<file path="config.mk">
export PLATFORM = ihp-sg13g2
export DESIGN_NAME = commu_tx
export DESIGN_NICKNAME = d
export VERILOG_FILES = /design/src/rtl/commu_pkg.sv /design/src/rtl/commu_tx_fifo.sv /design/src/rtl/commu_tx.sv
export SDC_FILE = /design/constraint.sdc
export NUM_CORES = 1
export LEC_CHECK = 0
export BUFFER_PORTS_ARGS = -buffer_cell sg13g2_buf_2
export CORE_AREA = 30 30 119 122
export CTS_BUF_LIST = sg13g2_buf_4
export DETAILED_ROUTE_END_ITERATION = 6
export DIE_AREA = 0 0 149 152
export PLACE_DENSITY = 0.86
export SETUP_SLACK_MARGIN = 0.5
export SYNTH_ARGS = -nofsm -noshare
export SYNTH_HDL_FRONTEND = slang
export SYNTH_HIERARCHICAL = 1
export SYNTH_SLANG_ARGS = --single-unit
</file>
<file path="constraint.sdc">
create_clock -name clk -period 2.1 [get_ports clk]
set_input_delay 0.105 -clock clk [delete_from_list [all_inputs] [get_ports clk]]
set_output_delay 0.105 -clock clk [all_outputs]
set_load 0.01 [all_outputs]
</file>
<file path="src/rtl/commu_pkg.sv">
// commu_pkg: shared definitions for the commu link transmit side.
//   commu_tx_state_t : transmit FSM states
//   COMMU_DW         : link byte width
//   COMMU_CNT_W      : width of the optional completed-byte counter
package commu_pkg;

  localparam int COMMU_DW    = 8;
  localparam int COMMU_CNT_W = 16;

  typedef enum logic [1:0] {
    IDLE  = 2'd0,
    SETUP = 2'd1,
    HIGH  = 2'd2
  } commu_tx_state_t;

endpackage

</file>
<file path="src/rtl/commu_tx_fifo.sv">
// commu_tx_fifo: synchronous show-ahead FIFO with registered full/empty flags.
// Ports:
//   clk_i, rst_i   : clock, synchronous active-high reset (empties the FIFO)
//   push_i, data_i : write request and byte; ignored while full
//   pop_i, data_o  : read request; data_o always shows the oldest entry
//   full_o         : registered full flag
//   empty_o        : registered empty flag
//   empty_nxt_o    : value empty_o takes after the current edge
module commu_tx_fifo
  import commu_pkg::*;
#(
  parameter int DEPTH = 4
) (
  input  logic                clk_i,
  input  logic                rst_i,
  input  logic                push_i,
  input  logic [COMMU_DW-1:0] data_i,
  input  logic                pop_i,
  output logic [COMMU_DW-1:0] data_o,
  output logic                full_o,
  output logic                empty_o,
  output logic                empty_nxt_o
);

  localparam int AW = $clog2(DEPTH);

  logic [COMMU_DW-1:0] mem_q [DEPTH];
  logic [AW-1:0]       wr_ptr_q, rd_ptr_q;
  logic [AW:0]         cnt_q, cnt_d;
  logic                full_q, empty_q;
  logic                push_ok, pop_ok;

  // A push is refused whenever full, even if a pop frees a slot this cycle.
  assign push_ok = push_i && !full_q;
  assign pop_ok  = pop_i && !empty_q;

  always_comb begin
    cnt_d = cnt_q;
    if (push_ok && !pop_ok) begin
      cnt_d = cnt_q + (AW+1)'(1);
    end else if (pop_ok && !push_ok) begin
      cnt_d = cnt_q - (AW+1)'(1);
    end
  end

  always_ff @(posedge clk_i) begin
    if (rst_i) begin
      wr_ptr_q <= '0;
      rd_ptr_q <= '0;
      cnt_q    <= '0;
      full_q   <= 1'b0;
      empty_q  <= 1'b1;
    end else begin
      if (push_ok) wr_ptr_q <= wr_ptr_q + AW'(1);
      if (pop_ok)  rd_ptr_q <= rd_ptr_q + AW'(1);
      cnt_q   <= cnt_d;
      full_q  <= (cnt_d == (AW+1)'(DEPTH));
      empty_q <= (cnt_d == '0);
    end
  end

  // Storage needs no reset: the empty flag masks stale entries.
  always_ff @(posedge clk_i) begin
    if (push_ok) mem_q[wr_ptr_q] <= data_i;
  end

  assign data_o      = mem_q[rd_ptr_q];
  assign full_o      = full_q;
  assign empty_o     = empty_q;
  assign empty_nxt_o = (cnt_d == '0);

endmodule

</file>
<file path="src/rtl/commu_tx.sv">
// commu_tx: transmit side of the parallel commu link. Buffers bytes in a small
// FIFO and drives a divided link clock plus data so that the receiver captures
// each byte on a rising commu_clk edge. Data changes only while commu_clk falls
// or stays low, giving CLK_DIV cycles of setup and hold around each rising edge.
// Parameters: CLK_DIV (clk cycles per commu_clk half-period, >=1),
//             DEPTH (FIFO depth, power of 2, >=2).
// Ports:
//   clk, rst           : clock, synchronous active-high reset
//   in_data, in_valid  : producer byte and valid
//   in_ready           : FIFO can accept a byte (= !full)
//   commu_clk          : link clock
//   wr_en, ext_data    : link data valid and byte
//   done               : one-cycle pulse in the last HIGH cycle of each byte
//   busy               : FSM active or FIFO not empty
//   tx_count           : completed-byte counter (only with COMMU_TX_CNT_EN)
// Build option: define COMMU_TX_CNT_EN to add the tx_count port and counter.
//
// Handshake: a byte is transferred on a clk edge where in_valid && in_ready;
// the producer must hold in_data/in_valid stable until that edge.
module commu_tx
  import commu_pkg::*;
#(
  parameter int CLK_DIV = 2,
  parameter int DEPTH   = 4
) (
  input  logic                clk,
  input  logic                rst,
  input  logic [COMMU_DW-1:0] in_data,
  input  logic                in_valid,
  output logic                in_ready,
  output logic                commu_clk,
  output logic                wr_en,
  output logic [COMMU_DW-1:0] ext_data,
  output logic                done,
  output logic                busy
`ifdef COMMU_TX_CNT_EN
  ,
  output logic [COMMU_CNT_W-1:0] tx_count
`endif
);

  localparam int CW = $clog2(CLK_DIV + 1);
  localparam logic [CW-1:0] HALF_LOAD = CW'(CLK_DIV - 1);

  commu_tx_state_t     state_q, state_d;
  logic [CW-1:0]       cnt_q, cnt_d;
  logic                pop;
  logic                fifo_full, fifo_empty, fifo_empty_nxt;
  logic [COMMU_DW-1:0] fifo_dout;

  logic                commu_clk_q, wr_en_q, done_q, busy_q;
  logic [COMMU_DW-1:0] ext_data_q;

  commu_tx_fifo #(
    .DEPTH (DEPTH)
  ) u_fifo (
    .clk_i       (clk),
    .rst_i       (rst),
    .push_i      (in_valid),
    .data_i      (in_data),
    .pop_i       (pop),
    .data_o      (fifo_dout),
    .full_o      (fifo_full),
    .empty_o     (fifo_empty),
    .empty_nxt_o (fifo_empty_nxt)
  );

  assign in_ready = !fifo_full;

  // Counter counts down from CLK_DIV-1; it is reloaded on every state entry,
  // so a phase ends when it reads zero.
  always_comb begin
    state_d = state_q;
    cnt_d   = cnt_q;
    pop     = 1'b0;
    unique case (state_q)
      IDLE: begin
        if (!fifo_empty) begin
          pop     = 1'b1;
          state_d = SETUP;
          cnt_d   = HALF_LOAD;
        end
      end
      SETUP: begin
        if (cnt_q == '0) begin
          state_d = HIGH;
          cnt_d   = HALF_LOAD;
        end else begin
          cnt_d = cnt_q - CW'(1);
        end
      end
      HIGH: begin
        if (cnt_q == '0) begin
          cnt_d = HALF_LOAD;
          // Chain straight into the next byte so back-to-back bytes have no gap.
          if (!fifo_empty) begin
            pop     = 1'b1;
            state_d = SETUP;
          end else begin
            state_d = IDLE;
          end
        end else begin
          cnt_d = cnt_q - CW'(1);
        end
      end
      default: begin
        state_d = IDLE;
        cnt_d   = HALF_LOAD;
      end
    endcase
  end

  // Outputs are registered from the next state so they line up with state_q.
  always_ff @(posedge clk) begin
    if (rst) begin
      state_q     <= IDLE;
      cnt_q       <= '0;
      commu_clk_q <= 1'b0;
      wr_en_q     <= 1'b0;
      ext_data_q  <= '0;
      done_q      <= 1'b0;
      busy_q      <= 1'b0;
    end else begin
      state_q     <= state_d;
      cnt_q       <= cnt_d;
      commu_clk_q <= (state_d == HIGH);
      wr_en_q     <= (state_d != IDLE);
      if (pop) ext_data_q <= fifo_dout;
      done_q      <= (state_d == HIGH) && (cnt_d == '0);
      busy_q      <= (state_d != IDLE) || !fifo_empty_nxt;
    end
  end

  assign commu_clk = commu_clk_q;
  assign wr_en     = wr_en_q;
  assign ext_data  = ext_data_q;
  assign done      = done_q;
  assign busy      = busy_q;

`ifdef COMMU_TX_CNT_EN
  logic [COMMU_CNT_W-1:0] tx_cnt_q;

  // Advances together with done; wraps naturally at 16 bits.
  always_ff @(posedge clk) begin
    if (rst) begin
      tx_cnt_q <= '0;
    end else if ((state_d == HIGH) && (cnt_d == '0)) begin
      tx_cnt_q <= tx_cnt_q + COMMU_CNT_W'(1);
    end
  end

  assign tx_count = tx_cnt_q;
`endif

endmodule

</file>
==> results of run 1 <==
final timing paths:
kind	to	start
max	busy	cnt_q[0]
min	u_fifo/mem_q[0][5]	in_data[5]
max reg2reg	busy	cnt_q[0]
min reg2reg	cnt_q[1]	cnt_q[1]
state kept, by name (all words and copies together) (netlist names), named ones only:
name	count
done	1
ext_data	8
u_fifo/mem_q	32
u_fifo/rd_ptr_q	2
busy	1
u_fifo/wr_ptr_q	2
u_fifo/full_o	1
wr_en	1
u_fifo/empty_o	1
cnt_q	2
u_fifo/cnt_q	3
state_q	2
cell type report:
cell class	instances	area [um^2]	area share [%]
Clock inverter	6	32.7	0.570
Timing Repair Buffer	29	252	4.40
Clock buffer	17	247	4.30
Sequential cell	58	2840	49.6
Multi-Input combinational cell	134	1900	33.1
Tie cell	58	421	7.34
Inverter	8	43.5	0.759
placed cells by master (no fill, tap or decap), drive strengths merged, types with 3 or more instances in the layout:
cell,netlist,layout
mux4,8,8
dfrbpq,58,58
tiehi,2,58
nor2b,25,25
nor2,18,18
a21oi,4,4
nand2b,3,3
inv,8,14
buf,6,46
nor3,5,5
nand2,5,5
mux2,42,42
xnor2,5,5
a22oi,5,5
power breakdown:
group          switching [mW]  internal, mW
registers               0.132          1.90
clock network           0.258         0.302
logic                   0.170         0.313
total                   0.560          2.52
per-stage QoR:
stage	hold slack (ns)	setup slack, ns	power (mW)	cell area [um^2]	util [%]
2_1_floorplan	0.232	0.940	2.40	5260	-
3_3_place_gp	0.297	0.966	2.51	5450	68.1
3_5_place_dp	0.295	0.917	2.53	5450	68.1
4_1_cts	0.0284	0.903	3.09	5730	71.6
5_1_grt	0.0123	0.814	3.19	5730	71.6
6_report	0.0387	0.889	3.08	5730	71.6
critical path: stages (launching register included):
cell and delay (ns):
dfrbpq_1 0.22, or2_2 0.17, a21oi_2 0.10, nor2b_2 0.18, xnor2_1 0.17, nand3b_1 0.14
nand2_1 0.05, a21oi_1 0.05
metal layers:
metal / vias up / share of wire, % / wire, um / global-route usage (%)
Metal1: 921 / - / - / -
Metal2: 724 / 54 / 3870 / 10.9
Metal3: 16 / 44 / 3130 / 7.31
Metal4: 0 / 1.8 / 131 / 0
Metal5: - / 0 / 0 / 0
cell families (layout without fill, tap and decap cells):
kind of cell	after synthesis	in the layout	share of synthesized area (%)
AOI/OAI and AO/OA	11	11	2.46
xor gates and xnor gates	7	7	2.09
buffers and inverters	14	60	2.17
DFF	58	58	58.5
muxes	50	50	22.0
other	2	58	0.299
and+or+nand+nor	66	66	12.5
==> summary.md, run 1 <==
| Metric | Value |
|---|---|
| Outcome | finished, violations left |
| Failing checks | fanout limit |
| Max-cap violation count | 0 |
| TritonCTS clock tree | done |
| Flip-flop cell with the highest count after synthesis | dfrbpq_1 |
| Routability congestion estimate from global placement | 0.479 |
| Initial antenna violation count | 0 |
| Worst vdd rail ir drop | 3.63 mV |
| PwrDens | 536 nW/um^2 |
| Most instantiated cells after synthesis | dfrbpq_1, mux2_1, nor2b_1 |
| Via density per instance | 5.36 |
| Number of nets still failing antenna checks after routing | 0 |
| Floorplan die height | 152 um |
| Number of DRC violations after detailed-routing iteration 0 | 91 |
| Number of H-tree levels | 4 |
| TAP cells | 0 |
| Leak | 175 nW |
| Number of max-slew violations in the final report | 0 |
| Top-area cell type share of the netlist area | 58.5% |
| Count of cells along the worst register-to-register path | 7 |
| Layout cell share with drive strength beyond 1 | 15.8% |
| Tightest slew margin relative to the limit | 81.4% |
| FF-to-FF setup slack | 0.89 ns |
| Clk pin slew, worst setup/hold paths | 0.04 ns |
| Setup tns final | 0 ns |
| Synthesized cell area | 4860 um^2 |
| Number of endpoints failing setup at the final stage | 0 |
| CP endpoint kind | flop |
| Max-fanout violation count | 1 |
| RSZ-0062 raised after global routing | false |
| Buffer levels on the longest clock path | 2 |
| Post-synthesis sequential element count | 58 |
| Final net count | 317 |
| Seq/Total Area, Yosys | 58.5% |
| Insertion delay to the later sink of the worst-skew pair | 0.28 ns |
| DR vias | 1661 |
| Final worst clock skew | 0.00586 ns |
| Filler-free cell count of the finished design | 310 |
| Wire per inst | 23.0 um |
| Cells after Synth | 208 |
| Quantity of I/O buffers inserted on ports | 23 |
| Unique cell type count in the Yosys netlist | 31 |
| Starting utilization of the core area | 60.6% |
| Dpl hpwl | 5290 um |
| FILL cells | 350 |
| Die Span X | 149 um |
| Placed instance count | 287 |
| Synth-to-Final Area Change | 18.0% |
| Crit-path max FO | 6 |
| Number of hold buffers added after cts | 0 |
| DRC viols | 0 |
| Syn. warnings | 4 |
| TritonRoute pass-1 iters | 4 |
| Most numerous cell in the Yosys netlist | dfrbpq_1 |
| Global-route wire length before repair | 11100 um |
| Ant. Diodes | 0 |
| Worst hold path cell count | 2 |
| Root Buffer Master | buf_4 |
| Sinks on the clock net | 58 |
| Startpoint type of the worst setup path | flop |
| Arrival time at the worst endpoint | 1.36 ns |
| Top cells by area, synth | dfrbpq_1, mux2_1, mux4_1 |
| Total wire length after detailed routing | 7130 um |
| Worst hold-check path type | input pin to flop |
| Achievable clock frequency | 826 MHz |
| Final worst path period need | 1.21 ns |
| Vias in the first global route | 1753 |
| Global-route usage over all layers | 4.46% |
| Grt ovf | 0 |
| Maximum number of pins on one net before global-route repair | 17 |
| Number of buffers created by CTS | 17 |
| Slew of the pin with the lowest slew margin | 0.466 ns |
| Post-cts sizing count | 0 |
| Number of cell rows | 24 |
| Io pins | 24 |
| Setup CP Type | flop to flop |
| Critical Path RT | 2.25 ns |
| Post CTS Setup Buffer Count | 0 |
| Number of hold violations in the final report | 0 |
| Post-synthesis average cell area | 23.4 um^2 |
| Post-synthesis cell type with the largest combined area | dfrbpq_1 |
| Final clock period utilization by the worst path | 57.7% |
| Core outline area | 8010 um^2 |
| Die footprint | 22600 um^2 |
Note: power is estimated with default switching activity, not from simulation.
==> run 2: changes to the inputs <==
--- a/config.mk
+++ b/config.mk
@@ -5,12 +5,13 @@
 export SDC_FILE = /design/constraint.sdc
 export NUM_CORES = 1
 export LEC_CHECK = 0
+export ABC_AREA = 1
 export BUFFER_PORTS_ARGS = -buffer_cell sg13g2_buf_2
-export CORE_AREA = 30 30 119 122
+export CORE_AREA = 30 30 123 126
 export CTS_BUF_LIST = sg13g2_buf_4
 export DETAILED_ROUTE_END_ITERATION = 6
-export DIE_AREA = 0 0 149 152
-export PLACE_DENSITY = 0.86
+export DIE_AREA = 0 0 153 156
+export PLACE_DENSITY = 0.82
 export SETUP_SLACK_MARGIN = 0.5
 export SYNTH_ARGS = -nofsm -noshare
 export SYNTH_HDL_FRONTEND = slang
==> constraint.sdc (replaced) <==
create_clock -name clk -period 1.2 [get_ports clk]
set_input_delay 0.06 -clock clk [delete_from_list [all_inputs] [get_ports clk]]
set_output_delay 0.06 -clock clk [all_outputs]
set_load 0.01 [all_outputs]
==> summary.md, run 2 <==
| Metric | Value |
|---|---|
| Io pins | 24 (unchanged) |
| Worst-case hold path end point | u_fifo/mem_q[2][4] |
| Start of the worst register-to-register path | cnt_q[1] |
| Largest register FFs | 32 (unchanged) |
| Tightest hold margin | 0.0145 ns (-0.0241 ns) |
| Number of H-tree levels | 4 (unchanged) |
| Insertion delay to the later sink of the worst-skew pair | 0.28 ns (about the same) |
| DRC viols | 0 (unchanged) |
| Worst hold-check path type | input pin to flop |
| Floorplan die height | 156 um (+2.6%) |
| Top library cells by usage in the layout, fill and taps aside | tiehi, nand2_1, dfrbpq_1 |
| Quantity of I/O buffers inserted on ports | 23 (unchanged) |
| Top cells by area, synth | dfrbpq_1, nand2_1, o21ai_1 |
| Maximum number of pins on one net before global-route repair | 17 (unchanged) |
| Via density per instance | 5.71 (+6.6%) |
| Routability congestion estimate from global placement | 0.495 (+3.5%) |
| Vias in the first global route | 2435 (+39%) |
| Critical Path RT | 1.37 ns (-0.88 ns) |
| FILL cells | 344 (-1.7%) |
| Clk pin slew, worst setup/hold paths | 0.04 ns (about the same) |
| Most numerous cell in the Yosys netlist | nand2_1 |
| Root Buffer Master | buf_4 |
| Leak | 181 nW (+3.2%) |
| Arrival time at the worst endpoint | 1.45 ns (+0.09 ns) |
| Final net count | 460 (+45%) |
| Tightest slew margin relative to the limit | 90.0% (+8.5 points) |
| Initial antenna violation count | 0 (unchanged) |
| Layout cell share with drive strength beyond 1 | 29.9% (+14 points) |
| Synthesized cell area | 5050 um^2 (+4.0%) |
| Min-Delay Startpoint | in_data[4] |
| Ant. Diodes | 0 (unchanged) |
| Overall Power | 6.69 mW (+120%) |
| Global-route usage over all layers | 5.82% (+1.4 points) |
| RSZ-0062 raised after global routing | true |
| Max-fanout violation count | 1 (unchanged) |
| Cells after Synth | 302 (+45%) |
| FF-to-FF setup slack | -0.08 ns (-0.97 ns) |
| Reg-to-reg endpoint | u_fifo/empty_o |
| Synth-to-Final Area Change | 32.9% |
| Most instantiated cells after synthesis | nand2_1, dfrbpq_1, o21ai_1 |
| TritonRoute pass-1 iters | 5 (+1) |
| Number of DRC violations after detailed-routing iteration 0 | 273 (+200%) |
| Worst hold path cell count | 3 (+1) |
| Post-synthesis sequential element count | 58 (unchanged) |
| Number of endpoints failing setup at the final stage | 3 (+3) |
| Die Span X | 153 um (+2.7%) |
| Startpoint type of the worst setup path | flop |
| DR vias | 2638 (+59%) |
| Unique cell type count in the Yosys netlist | 25 (-19%) |
| Sinks on the clock net | 58 (unchanged) |
| Most common cell after layout, fill and taps aside | tiehi |
| Number of nets still failing antenna checks after routing | 0 (unchanged) |
| Post-synthesis cell type with the largest combined area | dfrbpq_1 |
| Top register by number of flip-flops | u_fifo/mem_q |
| TritonCTS clock tree | done |
| Worst-case setup margin in the final layout | -0.0817 ns (-0.971 ns) |
| Number of max-slew violations in the final report | 0 (unchanged) |
| Failing checks | fanout limit, setup timing |
| Achievable clock frequency | 780 MHz (-5.5%) |
| Slew of the pin with the lowest slew margin | 0.252 ns (-0.214 ns) |
| Final worst path period need | 1.28 ns (+0.0706 ns) |
| Dpl hpwl | 6270 um (+19%) |
| Routed length on Metal2 | 5920 um (+53%) |
| Flip-flop cell with the highest count after synthesis | dfrbpq_1 |
| Worst vdd rail ir drop | 14.8 mV (+310%) |
| PwrDens | 996 nW/um^2 (+86%) |
| Number of hold violations in the final report | 0 (unchanged) |
| Wire per inst | 24.3 um (+5.7%) |
| Post-synthesis average cell area | 16.7 um^2 (-28%) |
| Number of buffers created by CTS | 17 (unchanged) |
| Number of cell rows | 25 (+4.2%) |
| Routed length on Metal3 | 4250 um (+36%) |
| Seq/Total Area, Yosys | 56.3% (-2.2 points) |
| Syn. warnings | 4 (unchanged) |
| TAP cells | 0 (unchanged) |
| Crit-path max FO | 4 (-2) |
| Buffer levels on the longest clock path | 2 (unchanged) |
| Top layer used by detailed routing | Metal5 |
| Top-area cell type share of the netlist area | 56.3% (-2.2 points) |
| Wire length on Metal4 | 1040 um (+690%) |
| Final worst clock skew | 0.00597 ns (+0.000113 ns) |
| Max-cap violation count | 0 (unchanged) |
| Core outline area | 8750 um^2 (+9.3%) |
| Footprint of the multi-input gates | 1890 um^2 (-0.48%) |
| Die footprint | 23900 um^2 (+5.4%) |
| Setup CP Type | flop to flop |
| Final clock period utilization by the worst path | 107% (+49 points) |
| Count of cells along the worst register-to-register path | 16 (+9) |
| Outcome | finished, violations left |
| CP endpoint kind | flop |
| Global-route wire length before repair | 15400 um (+39%) |
| Starting utilization of the core area | 57.7% (-2.9 points) |
| Grt ovf | 0 (unchanged) |
| Sequential standard cell area | 2850 um^2 (+0.38%) |
| Total wire length after detailed routing | 11200 um (+57%) |
[run 2: cell families after synthesis]
logic type	share of synthesized area, %
xor+xnor	1.15
other cells	0.287
buf+inv	8.08
simple gates	22.1
flops	56.3
compound gates	12.1
[run 2: worst max-delay path: stages, from the launching register on]
cell and delay [ns]:
dfrbpq_2 0.20, inv_4 0.03, nand2_2 0.07, nand2_2 0.04, nand2_2 0.06, inv_4 0.05, inv_4 0.02, nor2_2 0.09
nand2_2 0.10, nand2_1 0.08, nand2_2 0.09, nand2_2 0.05, nor2_2 0.04, nand2_2 0.04, buf_1 0.07, buf_1 0.07
nand2_1 0.05
[run 2: where the power goes]
part           internal [mW]  switching [mW]
Sequential              3.47           0.264
Clock                  0.551           0.508
Combinational          0.825            1.07
Total                   4.85            1.84
[run 2: final cells by class]
class | count | area share [%]
Inverter | 30 | 3.13
Clock buffer | 17 | 3.67
Multi-Input combinational cell | 199 | 28.1
Timing Repair Buffer | 85 | 15.1
Clock inverter | 15 | 1.22
Tie cell | 58 | 6.27
Sequential cell | 58 | 42.5
[run 2: worst max-delay path by stage]
| stage | from | end | cells past startpoint | slack [ns] |
|---|---|---|---|---|
| 5_1_grt | cnt_q[1] | u_fifo/empty_o | 16 | -0.14 |
| 6_report | cnt_q[1] | u_fifo/empty_o | 16 | -0.08 |
| 3_5_place_dp | cnt_q[0] | busy | 15 | 0.02 |
| 2_1_floorplan | cnt_q[0] | busy | 15 | 0.009 |
| 3_3_place_gp | cnt_q[0] | busy | 15 | 0.08 |
| 4_1_cts | cnt_q[1] | busy | 15 | 0.07 |
[run 2: through the flow]
stage	worst slack [ns]	utilization (%)	cell area, um^2	instances	TNS [ns]
3_5_place_dp	0.0160	64.4	5640	390	0
2_1_floorplan	0.00911	-	5510	358	0
3_3_place_gp	0.0786	64.4	5640	390	0
4_1_cts	0.0723	73.7	6450	452	0
6_report	-0.0817	76.7	6720	462	-0.124
5_1_grt	-0.144	76.7	6720	462	-0.327
[run 2: per-layer routing]
layer   vias to the layer above  track usage [%]
Metal1                     1275                -
Metal2                     1208             16.3
Metal3                      153             7.98
Metal4                        2           0.0962
Metal5                        -                0
[run 2: what timing repair did]
item                                    in CTS  in global routing
hold endpoints to repair                     4                  0
setup buffers                               27                 10
endpoints found under the setup margin      53                 59
pin swaps                                   17                 20
resized for setup                           42                 33
hold buffers                                 3                  0
==> run 3: changes to the inputs <==
--- a/config.mk
+++ b/config.mk
@@ -12,7 +12,6 @@
 export DETAILED_ROUTE_END_ITERATION = 6
 export DIE_AREA = 0 0 153 156
 export PLACE_DENSITY = 0.82
-export SETUP_SLACK_MARGIN = 0.5
 export SYNTH_ARGS = -nofsm -noshare
 export SYNTH_HDL_FRONTEND = slang
 export SYNTH_HIERARCHICAL = 1
==> summary.md, run 3 (synthesis results as in run 2) <==
| Metric | Value |
|---|---|
| Outcome | finished, violations left |
| Failing checks | fanout limit |
| Initial antenna violation count | 0 (unchanged) |
| Top library cells by usage in the layout, fill and taps aside | nand2_1, tiehi, dfrbpq_1 |
| Critical Path RT | 1.36 ns (about the same) |
| Worst hold-check path type | input pin to flop |
| Startpoint type of the worst setup path | flop |
| Crit path cell chain | inv_4 > nand2_2 > nand2_2 > nand2_2 > inv_4 > inv_2 > nor2_2 > nand2_2 > nand3_1 > nand2_2 > nor2_2 > nand2_2 > inv_2 > nand2b_1 > nand3_1 |
| Via density per instance | 5.38 (-5.8%) |
| Slew of the pin with the lowest slew margin | 0.240 ns (-0.0114 ns) |
| Final net count | 428 (-7.0%) |
| Number of endpoints failing setup at the final stage | 0 (-3) |
| Filler-free cell count of the finished design | 421 (-8.9%) |
| Maximum number of pins on one net before global-route repair | 17 (unchanged) |
| Clk pin slew, worst setup/hold paths | 0.04 ns (about the same) |
| Family with the most delay on the worst path | simple AND/OR/NAND/NOR gates |
| Fraction of the core area covered by cells at the end of the flow | 68.2% (-8.5 points) |
| Number of buffers and inverters on the critical path | 4 (-1) |
| Most common cell after layout, fill and taps aside | nand2_1 |
| Number of max-slew violations in the final report | 0 (unchanged) |
| Ant. Diodes | 0 (unchanged) |
| TritonRoute pass-1 iters | 4 (-1) |
| Global-route wire length before repair | 13500 um (-13%) |
| Die Span X | 153 um (unchanged) |
| Sinks on the clock net | 58 (unchanged) |
| Area of all placed cells without fillers | 5970 um^2 (-11%) |
| Worst-case setup margin in the final layout | 0.0498 ns (+0.131 ns) |
| Final clock period utilization by the worst path | 95.9% (-11 points) |
| Arrival time at the worst endpoint | 1.31 ns (-0.14 ns) |
| Buffer levels on the longest clock path | 2 (unchanged) |
| Global-route usage over all layers | 5.05% (-0.77 points) |
| Setup slack at placement | 0.00932 ns (-0.00665 ns) |
| Core outline area | 8750 um^2 (unchanged) |
| Grt ovf | 0 (unchanged) |
| Worst vdd rail ir drop | 7.29 mV (-51%) |
| TritonCTS clock tree | done |
| Max-fanout violation count | 1 (unchanged) |
| Io pins | 24 (unchanged) |
| Leak | 199 nW (+10%) |
| Insertion delay to the later sink of the worst-skew pair | 0.28 ns (about the same) |
| Number of cell rows | 25 (unchanged) |
| Overall Power | 6.13 mW (-8.4%) |
| Dpl hpwl | 6360 um (+1.4%) |
| RSZ-0062 raised after global routing | true |
| Top register by number of flip-flops | u_fifo/mem_q |
| Number of hold violations in the final report | 0 (unchanged) |
| TAP cells | 0 (unchanged) |
| Max-cap violation count | 0 (unchanged) |
| PwrDens | 1030 nW/um^2 (+3.0%) |
| CP endpoint kind | flop |
| Number of nets still failing antenna checks after routing | 0 (unchanged) |
| Routability congestion estimate from global placement | 0.492 (-0.65%) |
| Tightest slew margin relative to the limit | 90.4% (+0.45 points) |
| Cell type of the slowest stage on the worst timing path | dfrbpq_2 |
| DR vias | 2264 (-14%) |
| Cell repeated most along the worst path | nand2_2 |
| Largest register FFs | 32 (unchanged) |
| Wire per inst | 19.9 um (-18%) |
| Final worst path period need | 1.15 ns (-0.131 ns) |
| Synth-to-Final Area Change | 18.2% |
| Quantity of I/O buffers inserted on ports | 23 (unchanged) |
| Crit-path max FO | 4 (unchanged) |
| Sequential standard cell area | 2840 um^2 (-0.25%) |
| Biggest cell delay along the critical path | 0.20 ns (about the same) |
| Floorplan die height | 156 um (unchanged) |
| DRC viols | 0 (unchanged) |
| Total wire length after detailed routing | 8390 um (-25%) |
| Vias in the first global route | 2325 (-4.5%) |
| Layout cell share with drive strength beyond 1 | 19.2% (-11 points) |
| Number of H-tree levels | 4 (unchanged) |
| Placed instance count | 388 (-0.51%) |
| Final worst clock skew | 0.00390 ns (-0.00208 ns) |
| Starting utilization of the core area | 57.7% (unchanged) |
| Number of buffers created by CTS | 17 (unchanged) |
| Achievable clock frequency | 869 MHz (+11%) |
| Setup CP Type | flop to flop |
| Footprint of the multi-input gates | 1790 um^2 (-5.3%) |
| Root Buffer Master | buf_4 |
| Die footprint | 23900 um^2 (unchanged) |
| FILL cells | 450 (+31%) |
| Number of DRC violations after detailed-routing iteration 0 | 120 (-56%) |
| Post-place instance area | 5610 um^2 (-0.51%) |
-- run 3: changes by cell type in the layout (fill, tap and decap cells not counted), moves of 4 or more --
cell / delta
a21oi_1: +5
a21oi_2: -5
buf_2: -6
buf_4: -7
buf_8: -14
dfrbpq_1: +4
dfrbpq_2: -4
inv_1: -8
nand2_1: +11
nand2_2: -11
nor2_1: +5
nor2_2: -5
-- run 3: worst paths after layout --
kind	end	startpoint	cells past startpoint	slack, ns
min	u_fifo/mem_q[1][6]	in_data[6]	3	0.01
min reg2reg	u_fifo/mem_q[0][6]	u_fifo/mem_q[0][6]	2	0.29
max reg2reg	busy	cnt_q[1]	15	0.05
max	busy	cnt_q[1]	15	0.05
-- run 3: worst min-delay path, cell delays in order --
cell,delay (ns)
buf_2,0.06
inv_1,0.07
o21ai_1,0.07
-- run 3: power breakdown --
part / switching, mW / internal (mW)
combinational: 0.857 / 0.601
clock: 0.446 / 0.528
sequential: 0.227 / 3.47
-- run 3: cell type report --
class,instances,share of cell area [%]
Clock inverter,6,0.547
Timing Repair Buffer,53,7.32
Inverter,30,3.37
Sequential cell,58,47.6
Tie cell,58,7.05
Clock buffer,17,4.13
Multi-Input combinational cell,199,29.9
-- run 3: per-stage QoR --
stage	setup TNS [ns]	hold WS, ns
floorplan	0	0.113
global placement	0	0.275
detailed placement	0	0.282
CTS	0	0.00141
global route	-0.0312	0.00154
finish	0	0.0148
-- run 3: routing by layer --
metal   routed length [um]  track usage (%)  up-vias  share of wire, %
Metal5                   3                0        -             0.036
Metal4                 338            0.192        2               4.0
Metal3                3580             8.07       68                43
Metal1                   -                -     1200                 -
Metal2                4460             12.5      994                53
-- run 3: timing repair --
action,4_1_cts,5_1_grt
setup endpoints to repair,1,1
gates resized for setup,0,1
hold buffers,1,0
hold endpoints to repair,4,0
setup buffers,0,9
pin swaps,1,6
